--- src/rtl/ds_mod_multich_if.sv ---
// ----------------------------------------------------------------------------
// ds_mod_multich_if
// Sample-in / code-out stream bundle for the multichannel delta-sigma
// modulator.
//   s_valid/s_ready : input sample handshake (accept on s_valid && s_ready)
//   s_ch            : channel of the input sample
//   s_u             : signed input sample (fixed point, FRAC_BITS fractional)
//   s_order         : noise-shaping order for this sample (0..3)
//   m_valid/m_ready : output handshake (consumed on m_valid && m_ready)
//   m_ch            : channel of the output code
//   m_y             : signed quantised output code
// Modports:
//   master : sample source / code sink (drives s_*, m_ready)
//   slave  : the modulator (drives s_ready, m_*)
// ----------------------------------------------------------------------------
interface ds_mod_multich_if #(
  parameter int NUM_CH   = 2,
  parameter int IN_BITS  = 16,
  parameter int OUT_BITS = 8
);
  localparam int CH_W = (NUM_CH > 1) ? $clog2(NUM_CH) : 1;

  logic                       s_valid;
  logic                       s_ready;
  logic [CH_W-1:0]            s_ch;
  logic signed [IN_BITS-1:0]  s_u;
  logic [1:0]                 s_order;

  logic                       m_valid;
  logic                       m_ready;
  logic [CH_W-1:0]            m_ch;
  logic signed [OUT_BITS-1:0] m_y;

  modport master (
    output s_valid, s_ch, s_u, s_order, m_ready,
    input  s_ready, m_valid, m_ch, m_y
  );

  modport slave (
    input  s_valid, s_ch, s_u, s_order, m_ready,
    output s_ready, m_valid, m_ch, m_y
  );
endinterface

--- src/rtl/ds_mod_multich.sv ---
// ----------------------------------------------------------------------------
// ds_mod_multich
// Time-multiplexed error-feedback delta-sigma modulator. NUM_CH channels share
// one adder; each channel keeps its own three-deep quantisation-error history.
// The shaping order (0..3) is chosen per sample:
//   y = Q(u - sum_k c_k * e_k),  e = y*2^FRAC_BITS - acc
// with c = {1}, {2,-1}, {3,-3,1} for orders 1, 2, 3 and order 0 being plain
// round-half-up. One tap is applied per cycle, so a sample of order N takes
// N+2 cycles from accept to the next accept.
//
// Ports:
//   clk   : clock
//   reset : synchronous, active-high; aborts any in-flight sample
//   bus   : ds_mod_multich_if.slave (s_valid/s_ready/s_ch/s_u/s_order in,
//           m_valid/m_ready/m_ch/m_y out)
//
// Build option:
//   DS_LFSR_DITHER_EN : adds a 16-bit Galois LFSR (x^16+x^14+x^13+x^11+1,
//   seed 0xACE1) whose low FRAC_BITS bits, re-centred on zero, are added
//   ahead of the quantiser only. The error term still uses the undithered
//   accumulator, so the dither is noise-shaped together with the
//   quantisation error.
// ----------------------------------------------------------------------------
module ds_mod_multich #(
  parameter int NUM_CH    = 2,
  parameter int IN_BITS   = 16,
  parameter int FRAC_BITS = 8,
  parameter int OUT_BITS  = 8,
  parameter int ERR_BITS  = 12
) (
  input  logic            clk,
  input  logic            reset,
  ds_mod_multich_if.slave bus
);

  localparam int CH_W  = (NUM_CH > 1) ? $clog2(NUM_CH) : 1;
  localparam int ACC_W = ((IN_BITS > ERR_BITS + 2) ? IN_BITS : ERR_BITS + 2) + 2;
  // One extra bit so the rounding/dither offset never wraps the quantiser sum.
  localparam int Q_W   = ACC_W + 1;
  // Wide enough for (y << FRAC_BITS) - acc without wrap.
  localparam int EQ_W  = ((ACC_W > OUT_BITS + FRAC_BITS) ? ACC_W : OUT_BITS + FRAC_BITS) + 2;

  localparam logic signed [Q_W-1:0]  HALF  = Q_W'(1 << (FRAC_BITS - 1));
  localparam logic signed [Q_W-1:0]  Y_MAX = Q_W'((1 << (OUT_BITS - 1)) - 1);
  localparam logic signed [Q_W-1:0]  Y_MIN = Q_W'(-(1 << (OUT_BITS - 1)));
  localparam logic signed [EQ_W-1:0] E_MAX = EQ_W'((1 << (ERR_BITS - 1)) - 1);
  localparam logic signed [EQ_W-1:0] E_MIN = EQ_W'(-(1 << (ERR_BITS - 1)));

  typedef enum logic [1:0] {IDLE, TAP, QUANT} state_e;
  typedef logic signed [ERR_BITS-1:0] err_t;
  typedef logic signed [ACC_W-1:0]    acc_t;

  state_e                     state_q, state_d;
  logic [CH_W-1:0]            ch_q, ch_d;
  logic [1:0]                 order_q, order_d;
  logic [1:0]                 k_q, k_d;
  acc_t                       acc_q, acc_d;
  err_t                       hist_q [NUM_CH][3];
  err_t                       hist_d [NUM_CH][3];
  logic                       m_valid_q, m_valid_d;
  logic [CH_W-1:0]            m_ch_q, m_ch_d;
  logic signed [OUT_BITS-1:0] m_y_q, m_y_d;

  logic                       s_ready;
  logic                       commit;

  // --------------------------------------------------------------------------
  // Tap datapath: c_k * e_k as (e << 1 | 0) + (e | 0), then add or subtract.
  // --------------------------------------------------------------------------
  err_t e_sel;
  acc_t e_ext, tap_term, acc_tap;
  logic tap_x1, tap_x2, tap_neg;

  always_comb begin
    // NOTE: every combinational output gets a default before any branch, so
    // no path can leave it unassigned and infer a latch.
    e_sel = '0;
    case (k_q)
      2'd1:    e_sel = hist_q[ch_q][0];
      2'd2:    e_sel = hist_q[ch_q][1];
      2'd3:    e_sel = hist_q[ch_q][2];
      default: e_sel = '0;
    endcase
  end

  always_comb begin
    tap_x1  = 1'b1;
    tap_x2  = 1'b0;
    tap_neg = 1'b0;
    case ({order_q, k_q})
      4'b01_01: ;                                      // c1 = 1
      4'b10_01: begin tap_x1 = 1'b0; tap_x2 = 1'b1; end // c1 = 2
      4'b10_10: tap_neg = 1'b1;                        // c2 = -1
      4'b11_01: tap_x2 = 1'b1;                         // c1 = 3
      4'b11_10: begin tap_x2 = 1'b1; tap_neg = 1'b1; end // c2 = -3
      4'b11_11: ;                                      // c3 = 1
      default: tap_x1 = 1'b0;
    endcase
  end

  always_comb begin
    e_ext    = acc_t'(e_sel);
    tap_term = (tap_x2 ? (e_ext <<< 1) : '0) + (tap_x1 ? e_ext : '0);
    acc_tap  = tap_neg ? (acc_q + tap_term) : (acc_q - tap_term);
  end

  // --------------------------------------------------------------------------
  // Quantiser: round half up (plus optional dither), saturate, form error.
  // --------------------------------------------------------------------------
  logic signed [Q_W-1:0]      dither;
  logic signed [Q_W-1:0]      q_sum, y_raw;
  logic signed [OUT_BITS-1:0] y_sat;
  logic signed [EQ_W-1:0]     e_full;
  err_t                       e_sat;

`ifdef DS_LFSR_DITHER_EN
  localparam logic [15:0] LFSR_SEED = 16'hACE1;
  localparam logic [15:0] LFSR_TAPS = 16'hB400;
  logic [15:0] lfsr_q, lfsr_d;
  // Low bits re-centred on zero: range [-2^(FRAC_BITS-1), 2^(FRAC_BITS-1)-1].
  assign dither = Q_W'($signed({1'b0, lfsr_q[FRAC_BITS-1:0]})) - HALF;
`else
  assign dither = '0;
`endif

  always_comb begin
    q_sum = Q_W'(acc_q) + dither + HALF;
    y_raw = q_sum >>> FRAC_BITS;
    if (y_raw > Y_MAX)      y_sat = {1'b0, {(OUT_BITS-1){1'b1}}};
    else if (y_raw < Y_MIN) y_sat = {1'b1, {(OUT_BITS-1){1'b0}}};
    else                    y_sat = OUT_BITS'(y_raw);

    // Error is taken against the undithered accumulator.
    e_full = (EQ_W'(y_sat) <<< FRAC_BITS) - EQ_W'(acc_q);
    if (e_full > E_MAX)      e_sat = {1'b0, {(ERR_BITS-1){1'b1}}};
    else if (e_full < E_MIN) e_sat = {1'b1, {(ERR_BITS-1){1'b0}}};
    else                     e_sat = ERR_BITS'(e_full);
  end

  // --------------------------------------------------------------------------
  // Control FSM: next state and register updates.
  // --------------------------------------------------------------------------
  // Reset is gated in so no sample can be accepted while it is held.
  assign s_ready = (state_q == IDLE) && !reset;
  // An output slot is free when empty or being drained this cycle.
  assign commit  = (state_q == QUANT) && (!m_valid_q || bus.m_ready);

  always_comb begin
    state_d   = state_q;
    ch_d      = ch_q;
    order_d   = order_q;
    k_d       = k_q;
    acc_d     = acc_q;
    hist_d    = hist_q;
    m_valid_d = m_valid_q;
    m_ch_d    = m_ch_q;
    m_y_d     = m_y_q;
`ifdef DS_LFSR_DITHER_EN
    lfsr_d    = lfsr_q;
`endif

    if (m_valid_q && bus.m_ready) m_valid_d = 1'b0;

    case (state_q)
      IDLE: begin
        if (bus.s_valid && s_ready) begin
          ch_d    = bus.s_ch;
          order_d = bus.s_order;
          acc_d   = acc_t'(bus.s_u);
          k_d     = 2'd1;
          state_d = (bus.s_order == 2'd0) ? QUANT : TAP;
        end
      end
      TAP: begin
        acc_d = acc_tap;
        if (k_q == order_q) state_d = QUANT;
        else                k_d     = k_q + 2'd1;
      end
      QUANT: begin
        if (commit) begin
          m_valid_d = 1'b1;
          m_y_d     = y_sat;
          m_ch_d    = ch_q;
          if (order_q != 2'd0) begin
            hist_d[ch_q][2] = hist_q[ch_q][1];
            hist_d[ch_q][1] = hist_q[ch_q][0];
            hist_d[ch_q][0] = e_sat;
          end
`ifdef DS_LFSR_DITHER_EN
          lfsr_d = lfsr_q[0] ? ((lfsr_q >> 1) ^ LFSR_TAPS) : (lfsr_q >> 1);
`endif
          state_d = IDLE;
        end
      end
      default: state_d = IDLE;
    endcase
  end

  always_ff @(posedge clk) begin
    if (reset) begin
      state_q   <= IDLE;
      ch_q      <= '0;
      order_q   <= '0;
      k_q       <= '0;
      acc_q     <= '0;
      m_valid_q <= 1'b0;
      m_ch_q    <= '0;
      m_y_q     <= '0;
      // NOTE: the history is a small flop array, not RAM, and a stale error
      // would leak into the first post-reset sample, so it is cleared here.
      for (int c = 0; c < NUM_CH; c++) begin
        for (int t = 0; t < 3; t++) hist_q[c][t] <= '0;
      end
`ifdef DS_LFSR_DITHER_EN
      lfsr_q    <= LFSR_SEED;
`endif
    end else begin
      // NOTE: non-blocking updates make every flop sample the same
      // pre-edge values regardless of statement order.
      state_q   <= state_d;
      ch_q      <= ch_d;
      order_q   <= order_d;
      k_q       <= k_d;
      acc_q     <= acc_d;
      hist_q    <= hist_d;
      m_valid_q <= m_valid_d;
      m_ch_q    <= m_ch_d;
      m_y_q     <= m_y_d;
`ifdef DS_LFSR_DITHER_EN
      lfsr_q    <= lfsr_d;
`endif
    end
  end

  assign bus.s_ready = s_ready;
  assign bus.m_valid = m_valid_q;
  assign bus.m_ch    = m_ch_q;
  assign bus.m_y     = m_y_q;

endmodule
--- src/flat_wrapper.sv ---
// flat-port wrapper written by rule: the top's interface ports become plain ports
module ds_mod_multich_flat 
#(
  parameter int NUM_CH    = 2,
  parameter int IN_BITS   = 16,
  parameter int FRAC_BITS = 8,
  parameter int OUT_BITS  = 8,
  parameter int ERR_BITS  = 12
)
  (clk, reset, bus_s_valid, bus_s_ch, bus_s_u, bus_s_order, bus_m_ready, bus_s_ready, bus_m_valid, bus_m_ch, bus_m_y);
  ds_mod_multich_if #(.NUM_CH(NUM_CH), .IN_BITS(IN_BITS), .OUT_BITS(OUT_BITS)) bus_i ();
  input  logic clk;
  input  logic reset;
  input wire logic [$bits(bus_i.s_valid)-1:0] bus_s_valid;
  input wire logic [$bits(bus_i.s_ch)-1:0] bus_s_ch;
  input wire logic [$bits(bus_i.s_u)-1:0] bus_s_u;
  input wire logic [$bits(bus_i.s_order)-1:0] bus_s_order;
  input wire logic [$bits(bus_i.m_ready)-1:0] bus_m_ready;
  output wire logic [$bits(bus_i.s_ready)-1:0] bus_s_ready;
  output wire logic [$bits(bus_i.m_valid)-1:0] bus_m_valid;
  output wire logic [$bits(bus_i.m_ch)-1:0] bus_m_ch;
  output wire logic [$bits(bus_i.m_y)-1:0] bus_m_y;
  assign bus_i.s_valid = bus_s_valid;
  assign bus_i.s_ch = bus_s_ch;
  assign bus_i.s_u = bus_s_u;
  assign bus_i.s_order = bus_s_order;
  assign bus_i.m_ready = bus_m_ready;
  assign bus_s_ready = bus_i.s_ready;
  assign bus_m_valid = bus_i.m_valid;
  assign bus_m_ch = bus_i.m_ch;
  assign bus_m_y = bus_i.m_y;
  ds_mod_multich #(.NUM_CH(NUM_CH), .IN_BITS(IN_BITS), .FRAC_BITS(FRAC_BITS), .OUT_BITS(OUT_BITS), .ERR_BITS(ERR_BITS)) u_core (.clk(clk), .reset(reset), .bus(bus_i));
endmodule
--- config.mk ---
export PLATFORM = ihp-sg13g2
export DESIGN_NAME = ds_mod_multich_flat
export DESIGN_NICKNAME = d
export VERILOG_FILES = /design/src/rtl/ds_mod_multich_if.sv /design/src/rtl/ds_mod_multich.sv /design/src/flat_wrapper.sv
export SDC_FILE = /design/constraint.sdc
export NUM_CORES = 1
export LEC_CHECK = 0
export BUFFER_PORTS_ARGS = -buffer_cell sg13g2_buf_2
export CORE_ASPECT_RATIO = 0.75
export CORE_UTILIZATION = 35
export DETAILED_ROUTE_END_ITERATION = 10
export GPL_ROUTABILITY_DRIVEN = 0
export PLACE_DENSITY = 0.6
export SYNTH_ARGS = -nofsm -noshare
export SYNTH_HDL_FRONTEND = slang
export SYNTH_SLANG_ARGS = --single-unit
--- constraint.sdc ---
create_clock -name clk -period 4.1 [get_ports clk]
set_input_delay 0.82 -clock clk [delete_from_list [all_inputs] [get_ports clk]]
set_output_delay 0.82 -clock clk [all_outputs]
set_load 0.01 [all_outputs]
==> results of run 1 <==
[cell usage after synthesis (all sizes together)]
cell	number	area (µm²)
nand2	141	1027
nor2	133	968.9
buf	111	1045
dfrbpq	107	5242
a21oi	103	961.6
o21ai	77	698.5
nor3	60	566.1
a22oi	56	607.5
nand3	40	362.9
mux2	39	709.4
xnor2	34	493.5
inv	30	163.3
and2	27	244.9
a21o	22	279.4
a221oi	19	275.8
nand2b	18	163.3
nand4	18	196.0
nor2b	17	157.9
nor4	17	206.8
xor2	17	246.8
or2	11	99.79
mux4	9	342.9
nand3b	8	101.6
or4	7	101.6
and3	5	63.50
or3	5	63.50
and4	4	58.06
tiehi	1	7.258
[per-stage QoR]
stage                     util [%]  setup slack [ns]  hold WS [ns]  power, µW  area [µm²]
after CTS                    39.80            0.1070        0.3022       2820       17140
after detailed placement     37.99            0.1364        0.2939       1898       16360
after global placement       37.99            0.2221        0.2887       1891       16360
after floorplan                  -            0.9933        0.2773       1782       16230
final                        40.07            0.3046        0.2987       2805       17260
after global routing         40.07           0.03335        0.3160       2906       17260
[cells by family (layout without fill, tap and decap cells)]
logic type / Yosys count / in the layout / share of synthesized area, %
compound gates: 277 / 277 / 18.27
xor+xnor: 51 / 51 / 4.790
buf+inv: 141 / 213 / 7.819
flops: 107 / 107 / 33.92
mux: 48 / 48 / 6.809
other cells: 1 / 107 / 0.04696
simple gates: 511 / 511 / 28.35
[worst register-to-register path: cells and delay by family, from the launching register on]
| kind | cells | stage delay (ns) |
|---|---|---|
| AO/OA/AOI/OAI | 8 | 1.12 |
| XOR/XNOR | 2 | 0.27 |
| buffers and inverters | 4 | 0.65 |
| flip-flops | 1 | 0.26 |
| multiplexers | 2 | 0.38 |
| AND/OR/NAND/NOR | 6 | 1.00 |
[per-layer routing]
layer / wire length [µm] / vias to the layer above / global-route usage (%)
Metal5: 1 / - / 0
Metal4: 866 / 2 / 0.04957
Metal3: 18620 / 179 / 14.88
Metal2: 16290 / 3866 / 16.21
Metal1: - / 4302 / -
[worst max path at each step]
stage / cells after the start / slack (ns) / to / from
6_report: 22 / 0.30 / u_core.acc_q[13]$_SDFFE_PP0P_ / u_core.ch_q$_SDFFE_PP0P_
5_1_grt: 22 / 0.03 / u_core.acc_q[13]$_SDFFE_PP0P_ / u_core.k_q[0]$_SDFFE_PP0P_
4_1_cts: 21 / 0.11 / u_core.acc_q[16]$_SDFFE_PP0P_ / u_core.ch_q$_SDFFE_PP0P_
3_3_place_gp: 21 / 0.22 / u_core.acc_q[13]$_SDFFE_PP0P_ / u_core.k_q[1]$_SDFFE_PP0P_
3_5_place_dp: 21 / 0.14 / u_core.acc_q[16]$_SDFFE_PP0P_ / u_core.k_q[1]$_SDFFE_PP0P_
2_1_floorplan: 21 / 0.99 / u_core.acc_q[17]$_SDFFE_PP0P_ / u_core.k_q[1]$_SDFFE_PP0P_
[what timing repair did]
| item | CTS | global route |
|---|---|---|
| setup buffers | 0 | 12 |
| gates resized for setup | 0 | 3 |
| endpoints found under the setup margin | 0 | 6 |
[registers in the layout (all words and copies together), names as in the netlist]
register            flops
u_core.order_q          2
u_core.bus.m_valid      1
u_core.acc_q           18
u_core.bus.m_ch         1
u_core.state_q          2
u_core.hist_q          72
u_core.ch_q             1
u_core.bus.m_y          8
u_core.k_q              2
[power by group through the flow]
stage                     registers [µW]  clock network, µW  logic [µW]
final                               1480                913         415
after global routing                1480                972         455
after CTS                           1480                935         409
after detailed placement            1490                  0         408
after global placement              1490                  0         402
after floorplan                     1470                  0         310
[placed cells by master, fill, tap and decap left out, types with 5 or more instances in the layout]
cell	instances
mux4_1	9
tiehi	107
and3_1	5
buf_16	16
buf_1	115
or4_1	7
a21oi_2	5
and2_1	27
a21oi_1	98
nor2_1	132
nand3_1	40
nand2_1	140
or2_1	11
nand3b_1	8
a22oi_1	56
nand4_1	18
dfrbpq_1	106
or3_1	5
buf_2	43
nor2b_1	16
xnor2_1	34
inv_1	35
mux2_1	38
o21ai_1	77
nor3_1	57
a21o_1	22
nand2b_1	18
nor4_1	14
xor2_1	17
a221oi_1	19
[final cells by class]
| cell class | count | share of cell area [%] |
|---|---|---|
| clock buffer | 17 | 4.342 |
| clock inverter | 5 | 0.1577 |
| tie | 107 | 4.500 |
| multi-input combinational | 887 | 52.21 |
| sequential | 107 | 30.39 |
| inverter | 30 | 0.9463 |
| timing repair buffer | 161 | 7.455 |
==> impl_metrics.yaml, run 1 <==
layout:
  ff_latch_area_mm2: 0.005244
  multi_input_comb_area_mm2: 0.009010
  area_growth_pct: 11.64
  drive_gt1_share_pct: 6.012
  fillerInstances: 2788
  nets: 1334
  diodes: 0
  final_cells: 1314
clocking:
  root_buffer: "buf_8"
  clock_latency_ns: 0.31
  cts_max_path_buffers: 2
  cts_buffers: 17
  cts_hold_buffers: 0
  clkSinkCount: 107
  htree_levels: 4
  clk_pin_slew_worst_paths_ns: 0.03
  cts_tree: "built"
hold_path:
  worstHoldStart: "u_core.hist_q[57]$_SDFFE_PP0P_"
  hold_end: "u_core.hist_q[57]$_SDFFE_PP0P_"
  hp-class: "reg -> reg"
  worstHoldPathCells: 2
synthesis:
  synth_warnings: 1
  synth_cell_types: 39
  synthCells: 1136
  ys_seq_area_share_pct: 33.92
  ys_ff_latch: 107
  avgSynthCellArea_um2: 13.61
  netlist_area_mm2: 0.01546
critical_path:
  cp_max_fo: 8
  path_cells: "buf_1 > mux2_1 > a22oi_1 > buf_1 > buf_2 > nand4_1 > a22oi_1 > a21oi_1 > mux2_1 > xnor2_1 > or2_1 > nand4_1 > o21ai_1 > a21o_1 > a221oi_1 > or4_1 > nor4_1 > nor3_2 > buf_8 > xor2_1 > o21ai_1 > a221oi_1"
  reg2reg_to: "u_core.acc_q[13]$_SDFFE_PP0P_"
  endpoint_kind: "register"
  crit_slowest_cell: "or4_1"
  r2r-start: "u_core.ch_q$_SDFFE_PP0P_"
  worstRegToRegCells: 22
  required_ns: 4.27
  cp_top_family: "compound AO/OA/AOI/OAI gates"
  start_kind: "register"
  critical_path_arrival_ns: 3.96
  ff2ff_setup_slack_ns: 0.30
  critPathBufInv: 4
  crit_type: "reg -> reg"
  slowest_delay_ns: 0.32
pwr:
  powerDensity_mw_per_mm2: 162.5
  pwr-share-seq_pct: 52.6
  pwr-share-clk_pct: 32.6
  p_sw_uw: 618.8
  peakVddDrop_mv: 2.931
  switching_share_pct: 22.06
  intPower_uw: 2185
  p_leak_uw: 1.670
  comb_power_share_pct: 14.8
timing:
  hold_violations: 0
  setup_viol: 0
  fin_setup_tns_ns: 0
  drv_fanout: 1
  final.setup_skew_ns: 0.01283
  finalCritPeriodShare_pct: 92.57
  period_minus_slack_ns: 3.795
  tightest_slew_ns: 0.4626
  rsz0062_at_grt: "false"
  relSlewSlack_pct: 81.55
  drv_slew: 0
  clock.fmax_mhz: 263.5
floorplanning:
  tap-cell-count: 0
  die_h_um: 217.0
  core.rowCount: 47
  die-area_mm2: 0.06025
  ios: 34
  die_x_um: 277.7
  start_util_pct: 35.89
  core_area_mm2: 0.04306
global_route:
  grt.total_usage_pct: 7.780
  grt_max_degree: 17
  grt_pass1_vias: 8657
  grt_first_pass_wirelength_um: 56060
  gr-total-overflow: 0
  antenna_found_initial: 0
detailed_routing:
  dr.first_iter.drc_count: 318
  route.detailed.drc: 0
  antenna_left: 0
  wirelength_um: 35780
  firstDrtPassIters: 5
  routed_via_density: 6.354
  vias: 8349
  wl_per_cell_um: 27.23
flow_run:
  maxCapViolCount: 0
outcome:
  status: "finished with violations"
  violations: "fanout limit"
placement:
  portBuffers: 33
  dp_cells: 1280
  hpwlAfterDp_um: 28790
No activity file was read; power rests on OpenSTA's default activity.
==> run 2, diff against run 1 <==
Settings changed: MAX_ROUTING_LAYER set to Metal4.
==> run 2 against run 1 <==
Sequential power about the same. Combinational power about the same. Clock skew increased by 0.0014 ns. Highest routed layer is now Metal4. The run still ends with fanout limit unresolved. Worst hold slack improved by 0.00090 ns. Sequential cell count unchanged. Fmax decreased by 0.49%.
==> impl_metrics.yaml, run 2 (synthesis results as in run 1) <==
timing:
  rsz0062_at_grt: "false"
  clock.fmax_mhz: 262.2
  hold_violations: 0
  setup_viol: 0
  relSlewSlack_pct: 82.83
  fin_hold_ws_ns: 0.2996
  final.setup_skew_ns: 0.01423
  tightest_slew_ns: 0.4305
  fin_setup_tns_ns: 0
  drv_slew: 0
  finalCritPeriodShare_pct: 93.02
  drv_fanout: 1
  period_minus_slack_ns: 3.814
hold_path:
  hp-class: "reg -> reg"
  hold_end: "u_core.hist_q[57]$_SDFFE_PP0P_"
  worstHoldPathCells: 2
  worstHoldStart: "u_core.hist_q[57]$_SDFFE_PP0P_"
detailed_routing:
  routed_via_density: 6.337
  firstDrtPassIters: 5
  antenna_left: 0
  route.detailed.drc: 0
  vias: 8333
  wl_per_cell_um: 27.30
  wirelength_um: 35900
  dr.first_iter.drc_count: 383
placement:
  hpwlAfterDp_um: 28790
  dpl_cell_area_mm2: 0.01636
  dp_cells: 1280
  portBuffers: 33
critical_path:
  r2r-start: "u_core.ch_q$_SDFFE_PP0P_"
  start_kind: "register"
  cp_max_fo: 8
  worstRegToRegCells: 22
  ff2ff_setup_slack_ns: 0.29
  critical_path_arrival_ns: 3.98
  required_ns: 4.27
  crit_type: "reg -> reg"
  reg2reg_to: "u_core.acc_q[13]$_SDFFE_PP0P_"
  endpoint_kind: "register"
global_route:
  gr-total-overflow: 0
  grt_first_pass_wirelength_um: 56160
  grt_max_degree: 17
  grt.total_usage_pct: 10.75
  grt_pass1_vias: 8705
  antenna_found_initial: 0
layout:
  final_cells: 1315
  layout_commonest_cell: "nand2_1"
  nets: 1335
  fin_util_pct: 40.10
  final_cell_mix: "nand2_1, nor2_1, buf_1, tiehi, dfrbpq_1"
  regMostFlops: "u_core.hist_q"
  diodes: 0
  drive_gt1_share_pct: 6.160
  fillerInstances: 2790
  stdcell_area_mm2: 0.01727
  area_growth_pct: 11.73
  largest_register_ffs: 72
floorplanning:
  die_x_um: 277.7
  tap-cell-count: 0
  die-area_mm2: 0.06025
  core_area_mm2: 0.04306
  start_util_pct: 35.89
  ios: 34
  die_h_um: 217.0
  core.rowCount: 47
flow_run:
  maxCapViolCount: 0
pwr:
  peakVddDrop_mv: 2.944
  powerDensity_mw_per_mm2: 162.5
  p_leak_uw: 1.669
clocking:
  cts_tree: "built"
  cts_hold_buffers: 0
  clk_pin_slew_worst_paths_ns: 0.03
  clock_latency_ns: 0.31
  root_buffer: "buf_8"
  cts_buffers: 17
  clkSinkCount: 107
  htree_levels: 4
  cts_max_path_buffers: 2
outcome:
  status: "finished with violations"
  violations: "fanout limit"
## run 2: power breakdown
part / total, µW / internal [µW] / switching (µW)
clock: 914 / 589 / 324
combinational: 417 / 145 / 272
sequential: 1480 / 1450 / 24.8
total: 2810 / 2180 / 620
## run 2: final cells by class
| cell class | instances | area, µm² | area share, % |
|---|---|---|---|
| multi-input combinational | 887 | 9014 | 52.20 |
| sequential | 107 | 5244 | 30.36 |
| timing repair buffer | 162 | 1295 | 7.502 |
| tie | 107 | 776.6 | 4.497 |
| clock buffer | 17 | 749.3 | 4.339 |
| inverter | 30 | 163.3 | 0.9456 |
| clock inverter | 5 | 27.22 | 0.1576 |
## run 2: metrics by stage
stage | setup WS, ns | power [µW]
2_1_floorplan | 0.9933 | 1782
3_3_place_gp | 0.2221 | 1891
3_5_place_dp | 0.1364 | 1898
4_1_cts | 0.1070 | 2820
5_1_grt | 0.03001 | 2907
6_report | 0.2860 | 2807
## run 2: worst max-delay path by stage
stage                          startpoint                            end  slack, ns  cells after the start
6_report         u_core.ch_q$_SDFFE_PP0P_  u_core.acc_q[13]$_SDFFE_PP0P_       0.29                     22
5_1_grt        u_core.k_q[0]$_SDFFE_PP0P_  u_core.acc_q[13]$_SDFFE_PP0P_       0.03                     22
4_1_cts          u_core.ch_q$_SDFFE_PP0P_  u_core.acc_q[16]$_SDFFE_PP0P_       0.11                     21
3_5_place_dp   u_core.k_q[1]$_SDFFE_PP0P_  u_core.acc_q[16]$_SDFFE_PP0P_       0.14                     21
3_3_place_gp   u_core.k_q[1]$_SDFFE_PP0P_  u_core.acc_q[13]$_SDFFE_PP0P_       0.22                     21
2_1_floorplan  u_core.k_q[1]$_SDFFE_PP0P_  u_core.acc_q[17]$_SDFFE_PP0P_       0.99                     21
## run 2: worst max-delay path, cell delays in order (launching register included)
cell      delay [ns]
dfrbpq_1        0.25
buf_1           0.19
mux2_1          0.24
a22oi_1         0.14
buf_1           0.20
buf_2           0.17
nand4_1         0.20
a22oi_1         0.18
a21oi_1         0.10
mux2_1          0.14
xnor2_1         0.16
or2_1           0.12
nand4_1         0.12
o21ai_1         0.15
a21o_1          0.18
a221oi_1        0.12
or4_1           0.32
nor4_1          0.18
nor3_2          0.07
buf_8           0.09
xor2_1          0.12
o21ai_1         0.08
a221oi_1        0.14
## run 2: metal layers
| layer | global-route usage [%] | wire, µm |
|---|---|---|
| Metal2 | 16.28 | 16490 |
| Metal3 | 14.90 | 18670 |
| Metal4 | 0 | 731 |
| Metal5 | - | 0 |
## run 2: repair_timing
action,4_1_cts,5_1_grt
resized for setup,0,4
hold endpoints to repair,0,0
endpoints found under the setup margin,0,6
setup buffers,0,13
==> run 3, diff against run 2 <==
Settings changed: CAP_MARGIN set to 0, SETUP_SLACK_MARGIN set to 0.3.
==> run 3 against run 2 <==
The flow still finishes with violations (fanout limit). Critical endpoint is now u_core.acc_q[17]$_SDFFE_PP0P_. Non-clock buffer count rose by 28. Sequential share of layout area is 0.56 points lower. Register-to-register slack better by 0.15 ns. Worst hold slack barely moved.
==> impl_metrics.yaml, run 3 (synthesis results as in run 1) <==
outcome:
  status: "finished with violations"
  violations: "fanout limit"
timing:
  fin_hold_ws_ns: 0.2996
  drv_fanout: 1
  relSlewSlack_pct: 82.83
  hold_violations: 0
  rsz0062_at_grt: "true"
  fin_setup_tns_ns: 0
  clock.fmax_mhz: 272.8
  period_minus_slack_ns: 3.666
  finalCritPeriodShare_pct: 89.42
  tightest_slew_ns: 0.4305
  final.setup_skew_ns: 0.01392
  setup_viol: 0
  drv_slew: 0
floorplanning:
  core.rowCount: 47
  die_x_um: 277.7
  core_area_mm2: 0.04306
  tap-cell-count: 0
  start_util_pct: 35.89
  die-area_mm2: 0.06025
  die_h_um: 217.0
  ios: 34
clocking:
  cts_tree: "built"
  clock_latency_ns: 0.31
  clk_pin_slew_worst_paths_ns: 0.03
  cts_buffers: 17
  cts_hold_buffers: 0
  cts_max_path_buffers: 2
  clkSinkCount: 107
  htree_levels: 4
  root_buffer: "buf_8"
critical_path:
  critical_path_arrival_ns: 3.85
  crit_type: "reg -> reg"
  cp_max_fo: 8
  required_ns: 4.29
  endpoint_kind: "register"
  start_kind: "register"
detailed_routing:
  firstDrtPassIters: 5
  wl_per_cell_um: 27.15
  route.detailed.drc: 0
  routed_via_density: 6.325
  wirelength_um: 36460
  dr.first_iter.drc_count: 421
  vias: 8494
  antenna_left: 0
layout:
  fin_util_pct: 40.86
  layout_commonest_cell: "nand2_1"
  nets: 1363
  largest_register_ffs: 72
  final_cell_mix: "nand2_1, buf_1, nor2_1, tiehi, dfrbpq_1"
  regMostFlops: "u_core.hist_q"
  drive_gt1_share_pct: 7.818
  diodes: 0
  area_growth_pct: 13.85
  stdcell_area_mm2: 0.01760
  fillerInstances: 2779
placement:
  hpwlAfterDp_um: 28790
  portBuffers: 33
  dpl_cell_area_mm2: 0.01636
pwr:
  p_leak_uw: 1.651
  total_power_uw: 2816
  peakVddDrop_mv: 2.958
  powerDensity_mw_per_mm2: 160.0
global_route:
  antenna_found_initial: 0
  grt_max_degree: 17
  grt.total_usage_pct: 10.79
  grt_first_pass_wirelength_um: 56400
  grt_pass1_vias: 8764
  gr-total-overflow: 0
hold_path:
  hp-class: "reg -> reg"
flow_run:
  maxCapViolCount: 0
run 3: cell count changes in the layout (fill, tap and decap cells not counted), moves of 2 or more:
cell	change
nor2_1	-3
a21oi_1	-4
nor2_2	+3
buf_8	+2
buf_4	+4
a21oi_2	+4
buf_1	+15
buf_2	+7
run 3: metrics by stage:
| stage | setup slack [ns] | instances |
|---|---|---|
| 6_report | 0.4339 | 1343 |
| 5_1_grt | 0.2448 | 1343 |
| 4_1_cts | 0.3064 | 1316 |
| 3_5_place_dp | 0.1364 | 1280 |
| 3_3_place_gp | 0.2221 | 1280 |
| 2_1_floorplan | 0.9933 | 1242 |
run 3: what timing repair did:
action                     CTS  global route
setup buffers               14            27
setup endpoints to repair    5            24
gates cloned                 0             0
pin swaps                    6            18
gates resized for setup      1            25
run 3: metal layers:
| metal | track usage (%) | vias to the layer above | wire (µm) |
|---|---|---|---|
| Metal4 | 0 | 0 | 824 |
| Metal5 | - | - | 0 |
| Metal2 | 16.36 | 3953 | 16830 |
| Metal3 | 14.95 | 182 | 18810 |
| Metal1 | - | 4359 | - |
run 3: worst max-delay path, stage by stage (launching register included):
cell and delay, ns:
dfrbpq_2 0.27, buf_4 0.16, buf_8 0.10, mux4_1 0.26, a22oi_1 0.15, buf_1 0.16, nor2_1 0.07, a221oi_1 0.15
and4_1 0.20, o21ai_1 0.10, a21oi_2 0.17, o21ai_1 0.11, a221oi_1 0.20, o21ai_1 0.13, a21o_1 0.17, a221oi_1 0.22
or4_1 0.24, nor4_2 0.07, nor3_2 0.12, buf_8 0.11, mux2_1 0.17, or4_1 0.17, nand4_1 0.05
run 3: layout make-up:
class                      count  area, µm²  area share, %
sequential                   107       5245          29.81
timing repair buffer         190       1573          8.939
clock inverter                 5      27.22         0.1547
multi-input combinational    887       9063          51.50
tie                          107      776.6          4.413
clock buffer                  17      749.3          4.258
inverter                      30      163.3         0.9279
run 3: power breakdown:
group          switching, µW  total [µW]  internal [µW]
clock                    329         919            589
combinational            273         421            148
sequential              24.9        1480           1450
run 3: final timing paths:
path / startpoint / end / slack, ns / cells after the start
worst max-delay path: u_core.k_q[1]$_SDFFE_PP0P_ / u_core.acc_q[17]$_SDFFE_PP0P_ / 0.43 / 22
worst min register to register: u_core.hist_q[57]$_SDFFE_PP0P_ / u_core.hist_q[57]$_SDFFE_PP0P_ / 0.30 / 2
worst max register to register: u_core.k_q[1]$_SDFFE_PP0P_ / u_core.acc_q[17]$_SDFFE_PP0P_ / 0.43 / 22
worst min-delay path: u_core.hist_q[57]$_SDFFE_PP0P_ / u_core.hist_q[57]$_SDFFE_PP0P_ / 0.30 / 2
